## src/rtl/axis_adc_pkg.sv

```systemverilog
`default_nettype none
// ============================================================================
// Module   : axis_adc_pkg
// Purpose  : Shared types, widths and helpers for the ADC decimator.
// Revision : 1.0 - initial release
// ============================================================================
package axis_adc_pkg;

    localparam int DATA_WIDTH_DEF     = 32;
    localparam int MAX_LOG2_RATIO_DEF = 8;
    localparam int ACC_WIDTH          = DATA_WIDTH_DEF + MAX_LOG2_RATIO_DEF;
    localparam int EXT_WIDTH          = 64;

    typedef enum logic [1:0] {
        IDLE = 2'd0,
        ARM  = 2'd1,
        RUN  = 2'd2
    } state_t;

    // Replicates bit (width-1) into every higher bit of a wide container.
    function automatic logic [EXT_WIDTH-1:0] sign_ext(input logic [EXT_WIDTH-1:0] value,
                                                      input int width);
        logic [EXT_WIDTH-1:0] r;
        r = value;
        for (int i = 0; i < EXT_WIDTH; i++) begin
            if (i >= width) r[i] = value[width-1];
        end
        return r;
    endfunction

endpackage
`default_nettype wire

```

## src/rtl/axis_adc_decimator_out_reg.sv

```systemverilog
`default_nettype none
// ============================================================================
// Module   : axis_out_reg
// Purpose  : Single-entry AXI-Stream output register carrying data and last.
// Revision : 1.0 - initial release
// ============================================================================
module axis_out_reg #(
    parameter int WIDTH = 32
) (
    input  logic             clk,
    input  logic             rst,
    input  logic [WIDTH-1:0] in_data,
    input  logic             in_last,
    input  logic             in_valid,
    output logic             in_ready,
    output logic [WIDTH-1:0] out_data,
    output logic             out_last,
    output logic             out_valid,
    input  logic             out_ready
);

    // A new word may enter in the same cycle the held word leaves.
    assign in_ready = !out_valid || out_ready;

    always_ff @(posedge clk) begin
        if (rst) begin
            out_data  <= '0;
            out_last  <= 1'b0;
            out_valid <= 1'b0;
        end else if (in_valid && in_ready) begin
            out_data  <= in_data;
            out_last  <= in_last;
            out_valid <= 1'b1;
        end else if (out_ready) begin
            out_valid <= 1'b0;
        end
    end

endmodule
`default_nettype wire

```

## src/rtl/axis_adc_decimator.sv

```systemverilog
`default_nettype none
// ============================================================================
// Module   : axis_adc_decimator
// Purpose  : Averages 2^k signed ADC samples per output and frames packets.
// Revision : 1.0 - initial release
// ============================================================================
module axis_adc_decimator
    import axis_adc_pkg::*;
#(
    parameter int DATA_WIDTH     = DATA_WIDTH_DEF,
    parameter int MAX_LOG2_RATIO = MAX_LOG2_RATIO_DEF,
    parameter int PACKET_LEN     = 256
) (
    input  logic                                  aclk,
    input  logic                                  areset,
    input  logic                                  enable,
    input  logic [$clog2(MAX_LOG2_RATIO+1)-1:0]   log2_ratio,
    input  logic [DATA_WIDTH-1:0]                 s_axis_tdata,
    input  logic                                  s_axis_tvalid,
    output logic                                  s_axis_tready,
    output logic [DATA_WIDTH-1:0]                 m_axis_tdata,
    output logic                                  m_axis_tvalid,
    input  logic                                  m_axis_tready,
    output logic                                  m_axis_tlast,
    output logic                                  overrun
);

    localparam int RW = $clog2(MAX_LOG2_RATIO + 1);
    localparam int AW = DATA_WIDTH + MAX_LOG2_RATIO;
    localparam int CW = MAX_LOG2_RATIO;
    localparam int PW = (PACKET_LEN > 1) ? $clog2(PACKET_LEN) : 1;
    localparam logic [RW-1:0] MAX_K    = RW'(MAX_LOG2_RATIO);
    localparam logic [PW-1:0] LAST_IDX = PW'(PACKET_LEN - 1);

    state_t          state, state_next;
    logic [AW-1:0]   acc;
    logic [CW-1:0]   cnt;
    logic [RW-1:0]   ratio_q;
    logic [PW-1:0]   pkt_cnt;
    logic            overrun_q;

    logic [RW-1:0]   ratio_clamped;
    logic [CW:0]     block_mask;
    logic            block_last;
    logic [AW-1:0]   sample_ext;
    logic [AW-1:0]   sum;
    logic [DATA_WIDTH-1:0] result;
    logic            run;
    logic            out_can_load;
    logic            s_hs;
    logic            complete;
    logic            m_hs;
    logic [PW-1:0]   pkt_next;
    logic            load_last;

    assign ratio_clamped = (log2_ratio > MAX_K) ? MAX_K : log2_ratio;
    assign block_mask    = ((CW+1)'(1) << ratio_q) - (CW+1)'(1);
    assign block_last    = ({1'b0, cnt} == block_mask);
    assign sample_ext    = AW'(sign_ext(EXT_WIDTH'(s_axis_tdata), DATA_WIDTH));
    assign sum           = acc + sample_ext;
    assign result        = DATA_WIDTH'($signed(sum) >>> ratio_q);

    assign run           = (state == RUN) && enable;
    assign s_axis_tready = run && (!block_last || out_can_load);
    assign s_hs          = s_axis_tvalid && s_axis_tready;
    assign complete      = s_hs && block_last;
    assign m_hs          = m_axis_tvalid && m_axis_tready;
    assign pkt_next      = (pkt_cnt == LAST_IDX) ? '0 : pkt_cnt + PW'(1);
    // If the held word drains this cycle, the new word is the next in the packet.
    assign load_last     = ((m_hs ? pkt_next : pkt_cnt) == LAST_IDX);
    assign overrun       = overrun_q;

    always_ff @(posedge aclk) begin
        if (areset) state <= IDLE;
        else        state <= state_next;
    end

    always_comb begin
        state_next = state;
        case (state)
            IDLE:    if (enable) state_next = ARM;
            ARM:     state_next = enable ? RUN : IDLE;
            RUN:     if (!enable) state_next = IDLE;
            default: state_next = IDLE;
        endcase
    end

    always_ff @(posedge aclk) begin
        if (areset) begin
            acc       <= '0;
            cnt       <= '0;
            ratio_q   <= '0;
            pkt_cnt   <= '0;
            overrun_q <= 1'b0;
        end else begin
            if (!run) begin
                acc <= '0;
                cnt <= '0;
            end else if (s_hs) begin
                if (block_last) begin
                    acc <= '0;
                    cnt <= '0;
                end else begin
                    acc <= sum;
                    cnt <= cnt + CW'(1);
                end
            end

            if (state == ARM || complete) ratio_q <= ratio_clamped;

            if (state == IDLE)  pkt_cnt <= '0;
            else if (m_hs)      pkt_cnt <= pkt_next;

            // The ADC cannot be stalled, so a refused sample is lost data.
            if (run && s_axis_tvalid && !s_axis_tready) overrun_q <= 1'b1;
        end
    end

    axis_out_reg #(
        .WIDTH (DATA_WIDTH)
    ) u_out_reg (
        .clk       (aclk),
        .rst       (areset),
        .in_data   (result),
        .in_last   (load_last),
        .in_valid  (complete),
        .in_ready  (out_can_load),
        .out_data  (m_axis_tdata),
        .out_last  (m_axis_tlast),
        .out_valid (m_axis_tvalid),
        .out_ready (m_axis_tready)
    );

endmodule
`default_nettype wire
```

## config.mk

```make
export PLATFORM = asap7
export DESIGN_NAME = axis_adc_decimator
export DESIGN_NICKNAME = d
export VERILOG_FILES = /design/src/rtl/axis_adc_pkg.sv /design/src/rtl/axis_adc_decimator_out_reg.sv /design/src/rtl/axis_adc_decimator.sv
export SDC_FILE = /design/constraint.sdc
export NUM_CORES = 1
export LEC_CHECK = 0
export BUFFER_PORTS_ARGS = -buffer_cell BUFx2_ASAP7_75t_R
export CAP_MARGIN = 10
export CORE_ASPECT_RATIO = 0.8
export CORE_MARGIN = 3
export CORE_UTILIZATION = 25
export CORNER = BC
export DETAILED_ROUTE_END_ITERATION = 6
export SYNTH_ARGS = -nofsm -noshare
export SYNTH_HDL_FRONTEND = slang
export SYNTH_SLANG_ARGS = --single-unit
```

## constraint.sdc

```tcl
# times in ps, capacitances in fF
create_clock -name aclk -period 420 [get_ports aclk]
set_clock_uncertainty 20 [all_clocks]
set_input_delay 105 -clock aclk [delete_from_list [all_inputs] [get_ports aclk]]
set_output_delay 105 -clock aclk [all_outputs]
set_load 2 [all_outputs]
```

==> reports/results.txt, run 1 <==
Status -> finished, final reports clean
Total nets after synthesis -> 1302
GRT overflow -> 0
Slew Viols, Final -> 0
Via density -> 8.07
GRT Overall Usage -> 5.58%
Share of power burned in registers -> 41.7%
TritonCTS clock tree -> done
Starting DRT DRC Count -> 325
Worst reg2reg path endpoint -> u_out_reg.out_data[22]
Register area share after synthesis -> 18.9%
Logic pwr share -> 25.7%
Switching Power -> 0.276 mW
Power Dens Cells -> 5010 nW/um^2
Clock transition at the registers of the reported paths -> 17 ps
Max Freq -> 2.48 GHz
RSZ-0062 raised after global routing -> no
Routed WL -> 4480 um
DP HPWL -> 3630 um
Design Area, Final -> 168 um^2
Hold path start -> u_out_reg.out_data[18]
Max rail drop VDD -> 0.00209 V
Worst-Margin Slew -> 131 ps
WHS Path Cells -> 1
DRT antenna net count -> 0
Critical path type -> flop to primary output
Hold Violations, Final -> 0
Initial Util -> 25.3%
WP data arrival -> 278 ps
Num Clock Sinks -> 97
Final Util -> 28.6%
Fin crit share -> 95.9%
Global-route wire length before repair -> 6550 um
M2 wire length -> 1770 um
Post-synthesis cell area -> 149 um^2
R2R depth -> 11
Switching Share -> 32.7%
Die height -> 27.9 um
Share of cells above drive strength 1 -> 47.2%
Drt pass-1 iters -> 4
Setup Fix Bufs, Post-CTS -> 0
Nets -> 1434
M4 routed WL -> 516 um
Leakage -> 121 nW
Core area -> 589 um^2
CP Capture Type -> primary output
Area Growth Syn to Fin -> 12.8%
Root Driver -> BUFx8
Wirelength per Cell -> 2.81 um
Cell Rows -> 80
Slowest stage delay, CP -> 67 ps
Synth async-reset ratio -> 0%
Crit path time final -> 403 ps
Syn. warnings -> 1
Max-Cap Viols -> 0
Clk pwr share -> 32.5%
Die Footprint -> 928 um^2
Crit path cell chain -> OA31x2 -> XNOR2x1 -> OA211x2 -> AND4x2 -> AND3x2 -> NOR2x1 -> BUFx2
HP Class -> flop to flop
Seq cells post-synth -> 97
Critical Path Fanout Max -> 10
Slowest-stage cell, CP -> DFFHQNx1
Critical Path Start Type -> flop
Hold path endpoint -> u_out_reg.out_data[18]
Longest Clk Path Bufs -> 2
Pin count of the biggest net entering global routing -> 51
Final setup fails -> 0
Placed cell area -> 166 um^2
ANT cells -> 0
M3 WL -> 2040 um
H-Tree Level Count -> 3
GP Congestion -> 0.605
IO Count -> 77
Crit path max-delay family -> simple AND/OR/NAND/NOR gates
PortBufs -> 76
Die W -> 33.3 um
Setup TNS -> 0 ps
FF-to-FF Start -> ratio_q[1]
Int Power -> 0.568 mW
Syn Area/Cell -> 0.118 um^2
R2R setup slack -> 25 ps
Vias -> 12894
Slew margin rel. -> 59.0%
Skew-Pair Late Insertion Delay -> 47 ps
Unique masters post-synth -> 49
Critical Path RT -> 295 ps
TritonCTS Buffers -> 9
DR DRC count -> 0
Number of global-route vias before repair -> 11345
CTS Hold Bufs -> 0
Prevailing post-synth register cell -> DFFHQNx1
CP bufs+invs -> 1
Post-CTS resize count -> 0
Post-Synthesis Cells -> 1260
sequential cells by signal, summed over array words and instances, names as in the netlist:
register	cells
u_out_reg.out_last	1
overrun	1
ratio_q	4
pkt_cnt	8
acc	40
cnt	8
u_out_reg.out_data	32
u_out_reg.out_valid	1
state	2
stage by stage:
stage | cells | total power [mW] | worst slack [ps] | hold WS, ps
6_report | 1598 | 0.844 | 17.4 | 17.5
5_1_grt | 1598 | 0.864 | 8.13 | 18.6
4_1_cts | 1598 | 0.845 | 15.4 | 17.4
3_5_place_dp | 1582 | 0.580 | -18.6 | 16.8
3_3_place_gp | 1582 | 0.579 | -15.7 | 16.6
2_1_floorplan | 1260 | 0.526 | 6.36 | 14.4
kinds of logic after synthesis:
logic type      Yosys count  share of synthesized area (%)
simple gates            479                           29.5
compound gates          422                           36.0
buf+inv                 179                           6.77
flops                    97                           18.9
xor+xnor                 75                           8.07
fa+ha+maj                 8                          0.752
layer usage:
metal	global-route usage (%)	up-vias	part of all wire [%]
M1	-	4842	-
M2	13.1	7124	40
M3	10.6	841	46
M4	1.99	87	12
M5	1.35	0	3.4
M6	0	0	0
M7	0	-	0
worst max path at each step:
stage	start	cells past startpoint	endpoint	slack (ps)
2_1_floorplan	s_axis_tdata[0]	13	u_out_reg.out_data[30]	6
3_3_place_gp	s_axis_tdata[0]	14	u_out_reg.out_data[22]	-16
3_5_place_dp	s_axis_tdata[0]	14	u_out_reg.out_data[22]	-19
4_1_cts	ratio_q[1]	7	s_axis_tready	15
5_1_grt	ratio_q[2]	8	s_axis_tready	8
6_report	ratio_q[1]	7	s_axis_tready	17
cells in the mapped netlist, types with 39 or more instances:
cell type | n | share of area (%)
OA21x2 | 75 | 5.1
OA211x2 | 45 | 3.5
AO22x1 | 39 | 3.4
AO21x1 | 65 | 3.8
AND2x2 | 135 | 7.9
BUFx2 | 62 | 3.0
OR2x2 | 60 | 3.5
INVx1 | 109 | 3.2
XNOR2x2 | 55 | 5.9
NAND2x1 | 65 | 3.8
DFFHQNx1 | 97 | 19
OR3x1 | 47 | 2.8
AND3x1 | 71 | 4.2
layout make-up:
type | instances | area [um^2]
fillers | 2738 | 421
multi-input cells | 984 | 111
flip-flops and latches | 97 | 28.3
repair buffers | 191 | 15.8
well taps | 201 | 5.86
inverters | 109 | 4.77
clock buffers | 9 | 1.57
clock inverters | 7 | 1.30
power groups by stage:
stage          logic (mW)  clock network, mW  registers (mW)
2_1_floorplan       0.162                  0           0.364
3_3_place_gp        0.214                  0           0.365
3_5_place_dp        0.215                  0           0.365
4_1_cts             0.215              0.277           0.353
5_1_grt             0.225              0.287           0.352
6_report            0.217              0.275           0.352
placed cells by master (no fill, tap or decap), drive strengths merged, types with 11 or more instances in the layout:
master  instances
AOI211         14
INV           114
AND4           24
AO221          30
NAND2          65
OA211          45
NOR2           34
AO21           68
OR3            48
DFFHQN         97
OR2            60
AND3           72
OAI22          18
BUF           200
AO22           39
AOI21          24
XNOR2          56
XOR2           19
AND2          139
OR4            15
OAI21          31
OA21           75
AO32           20
OA31           11
(Power assumes the default switching activity.)
==> run 2, diff against run 1 <==
--- a/config.mk
+++ b/config.mk
@@ -5,12 +5,14 @@
 export SDC_FILE = /design/constraint.sdc
 export NUM_CORES = 1
 export LEC_CHECK = 0
+export ABC_AREA = 1
 export BUFFER_PORTS_ARGS = -buffer_cell BUFx2_ASAP7_75t_R
 export CAP_MARGIN = 10
 export CORE_ASPECT_RATIO = 0.8
 export CORE_MARGIN = 3
 export CORE_UTILIZATION = 25
 export CORNER = BC
+export CTS_CLUSTER_SIZE = 20
 export DETAILED_ROUTE_END_ITERATION = 6
 export SYNTH_ARGS = -nofsm -noshare
 export SYNTH_HDL_FRONTEND = slang
==> reports/results.txt, run 2 <==
Status -> finished, final reports clean (unchanged)
Power Dens Cells -> 5020 nW/um^2 (was 5010 nW/um^2)
Seq cells post-synth -> 97 (unchanged)
GRT Overall Usage -> 5.00% (was 5.58%)
Logic pwr share -> 26.0% (was 25.7%)
Switching Power -> 0.301 mW (was 0.276 mW)
Slew margin rel. -> 51.2% (was 59.0%)
M4 routed WL -> 422 um (was 516 um)
Clock transition at the registers of the reported paths -> 19 ps (was 17 ps)
R2R depth -> 11 (unchanged)
DRT antenna net count -> 0 (unchanged)
Most common cell after layout, fill and taps aside -> INVx1 (was AND2x2)
Setup Fix Bufs, Post-CTS -> 0 (unchanged)
Routed WL -> 4170 um (was 4480 um)
Drt pass-1 iters -> 4 (unchanged)
Area Growth Syn to Fin -> 7.45% (was 12.8%)
H-Tree Level Count -> 3 (unchanged)
GP Congestion -> 0.589 (was 0.605)
Cell Rows -> 83 (was 80)
Max-Cap Viols -> 0 (unchanged)
Worst-Margin Slew -> 156 ps (was 131 ps)
PortBufs -> 76 (unchanged)
Syn. warnings -> 1 (unchanged)
Number of global-route vias before repair -> 11002 (was 11345)
Num Clock Sinks -> 97 (unchanged)
Hold Violations, Final -> 0 (unchanged)
Die height -> 28.8 um (was 27.9 um)
Commonest non-fill, non-tap cells in the layout -> 213 x INVx1, 207 x AOI21x1, 161 x NOR2x1 (was 135 x AND2x2, 112 x BUFx3, 109 x INVx1)
Synth top area share -> 17.4% (was 18.9%)
Crit path max-delay family -> simple AND/OR/NAND/NOR gates (unchanged)
Share of cells above drive strength 1 -> 24.1% (was 47.2%)
Global-route wire length before repair -> 6240 um (was 6550 um)
Unique masters post-synth -> 43 (was 49)
GRT overflow -> 0 (unchanged)
Via density -> 7.02 (was 8.07)
Post-Synthesis Cells -> 1477 (was 1260)
Critical path type -> flop to primary output (unchanged)
CTS Hold Bufs -> 0 (unchanged)
DP HPWL -> 3590 um (was 3630 um)
Max rail drop VDD -> 0.00209 V (about the same)
Slew Viols, Final -> 0 (unchanged)
Crit path cell chain -> AND2x4 -> AO21x1 -> AO21x1 -> XNOR2x2 -> AND5x2 -> NAND2x2 -> OA21x2 -> BUFx2 (was OA31x2 -> XNOR2x1 -> OA211x2 -> AND4x2 -> AND3x2 -> NOR2x1 -> BUFx2)
Placed cell count -> 1731 (was 1582)
Setup TNS -> 0 ps (unchanged)
TritonCTS clock tree -> done (unchanged)
Most Frequent Cell on Critical Path -> AO21x1
ANT cells -> 0 (unchanged)
IO Count -> 77 (unchanged)
Max Freq -> 2.45 GHz (was 2.48 GHz)
Wirelength per Cell -> 2.39 um (was 2.81 um)
Pin count of the biggest net entering global routing -> 43 (was 51)
Fin cells -> 1747 (was 1598)
Critical Path RT -> 295 ps (about the same)
Post-CTS resize count -> 2 (was 0)
WP data arrival -> 283 ps (was 278 ps)
Leakage -> 116 nW (was 121 nW)
Skew-Pair Late Insertion Delay -> 47 ps (about the same)
Clk pwr share -> 33.9% (was 32.5%)
Reg with most FFs -> acc (unchanged)
Post-synthesis cell area -> 162 um^2 (was 149 um^2)
Vias -> 12258 (was 12894)
Starting DRT DRC Count -> 225 (was 325)
CP bufs+invs -> 1 (unchanged)
Critical path depth -> 8 (was 7)
Register area share after synthesis -> 17.4% (was 18.9%)
Filler cells -> 2987 (was 2738)
Number of flip-flops in the largest register -> 40 (unchanged)
Slowest-stage cell, CP -> DFFHQNx2 (was DFFHQNx1)
Root Driver -> BUFx8 (unchanged)
WHS Path Cells -> 1 (unchanged)
Critical Path Start Type -> flop (unchanged)
M2 wire length -> 1750 um (was 1770 um)
Synth async-reset ratio -> 0% (unchanged)
Initial Util -> 25.5% (was 25.3%)
CP Capture Type -> primary output (unchanged)
Syn Area/Cell -> 0.110 um^2 (was 0.118 um^2)
Longest Clk Path Bufs -> 2 (unchanged)
Fin crit share -> 97.1% (was 95.9%)
Main area contributors after synthesis -> DFFHQNx1 17%, AOI21x1 15%, OAI21x1 11%, NOR2x1 8.7%, NAND2x1 8.5% (was DFFHQNx1 19%, AND2x2 7.9%, XNOR2x2 5.9%, OA21x2 5.1%, AND3x1 4.2%)
Slowest stage delay, CP -> 57 ps (was 67 ps)
Int Power -> 0.574 mW (was 0.568 mW)
Nets -> 1576 (was 1434)
Final Util -> 27.4% (was 28.6%)
Final setup fails -> 0 (unchanged)
Most numerous cell in the Yosys netlist -> INVx1 (was AND2x2)
HP Class -> flop to flop (unchanged)
Prevailing post-synth register cell -> DFFHQNx1 (unchanged)
Die W -> 34.5 um (was 33.3 um)
Share of power burned in registers -> 40.2% (was 41.7%)
Total Power -> 0.875 mW (was 0.844 mW)
Synth area leader -> DFFHQNx1 (unchanged)
DR DRC count -> 0 (unchanged)
M3 WL -> 1860 um (was 2040 um)
TritonCTS Buffers -> 9 (unchanged)
Die Footprint -> 993 um^2 (was 928 um^2)
Biggest regs -> acc x40, u_out_reg.out_data x32 (unchanged)
Synth top cells by count -> 215 x INVx1, 207 x AOI21x1, 161 x NOR2x1 (was 135 x AND2x2, 109 x INVx1, 97 x DFFHQNx1)
Crit path time final -> 408 ps (was 403 ps)
Total nets after synthesis -> 1519 (was 1302)
Switching Share -> 34.4% (was 32.7%)
Critical Path Fanout Max -> 15 (was 10)
Core area -> 638 um^2 (was 589 um^2)
## run 2: final timing paths
kind	startpoint	slack, ps	end
hold / removal	cnt[3]	17	cnt[3]
hold reg to reg	cnt[3]	17	cnt[3]
setup reg to reg	ratio_q[3]	14	u_out_reg.out_data[29]
setup / recovery	ratio_q[3]	12	s_axis_tready
## run 2: final cells by class
cell class	instances	area (um^2)	area share [%]
clock buffers	10	2.01	1.15
inverters	229	10.3	5.88
clock inverters	6	0.875	0.501
flip-flops and latches	97	28.3	16.2
repair buffers	102	8.49	4.86
well taps	208	6.07	3.48
multi-input cells	1095	118	67.9
## run 2: metal layers
| metal | track usage, % | vias up | share of wire (%) |
|---|---|---|---|
| M6 | 0 | 0 | 0 |
| M5 | 1.17 | 0 | 3.2 |
| M1 | - | 4862 | - |
| M7 | 0 | - | 0 |
| M2 | 12.0 | 6718 | 42 |
| M3 | 9.23 | 598 | 45 |
| M4 | 1.91 | 80 | 10 |
## run 2: cell families after synthesis
kind of cell    share of synthesized area [%]
simple gates                             28.8
fa+ha+maj                               0.287
flops                                    17.4
compound gates                           35.5
buf+inv                                  9.63
xor+xnor                                 8.38
## run 2: per-stage QoR
stage | worst slack (ps) | hold slack, ps | area [um^2]
3_5_place_dp | 0.182 | 16.3 | 172
2_1_floorplan | 42.8 | 15.1 | 162
3_3_place_gp | -0.605 | 16.0 | 172
4_1_cts | 4.66 | 16.6 | 174
6_report | 12.1 | 16.8 | 174
5_1_grt | -0.240 | 17.8 | 174
## run 2: worst reg2reg max path, delay by kind of cell (launching register included)
family / cells / stage delay [ps]
AND/OR/NAND/NOR: 4 / 134
flip-flops: 1 / 57
buffers and inverters: 1 / 52
XOR/XNOR: 1 / 21
AO/OA/AOI/OAI: 5 / 109
## run 2: power by group through the flow
stage / clock network, mW / logic (mW) / registers, mW
finish: 0.297 / 0.227 / 0.351
global route: 0.310 / 0.237 / 0.351
CTS: 0.300 / 0.227 / 0.352
detailed placement: 0 / 0.226 / 0.364
global placement: 0 / 0.225 / 0.364
floorplan: 0 / 0.194 / 0.363
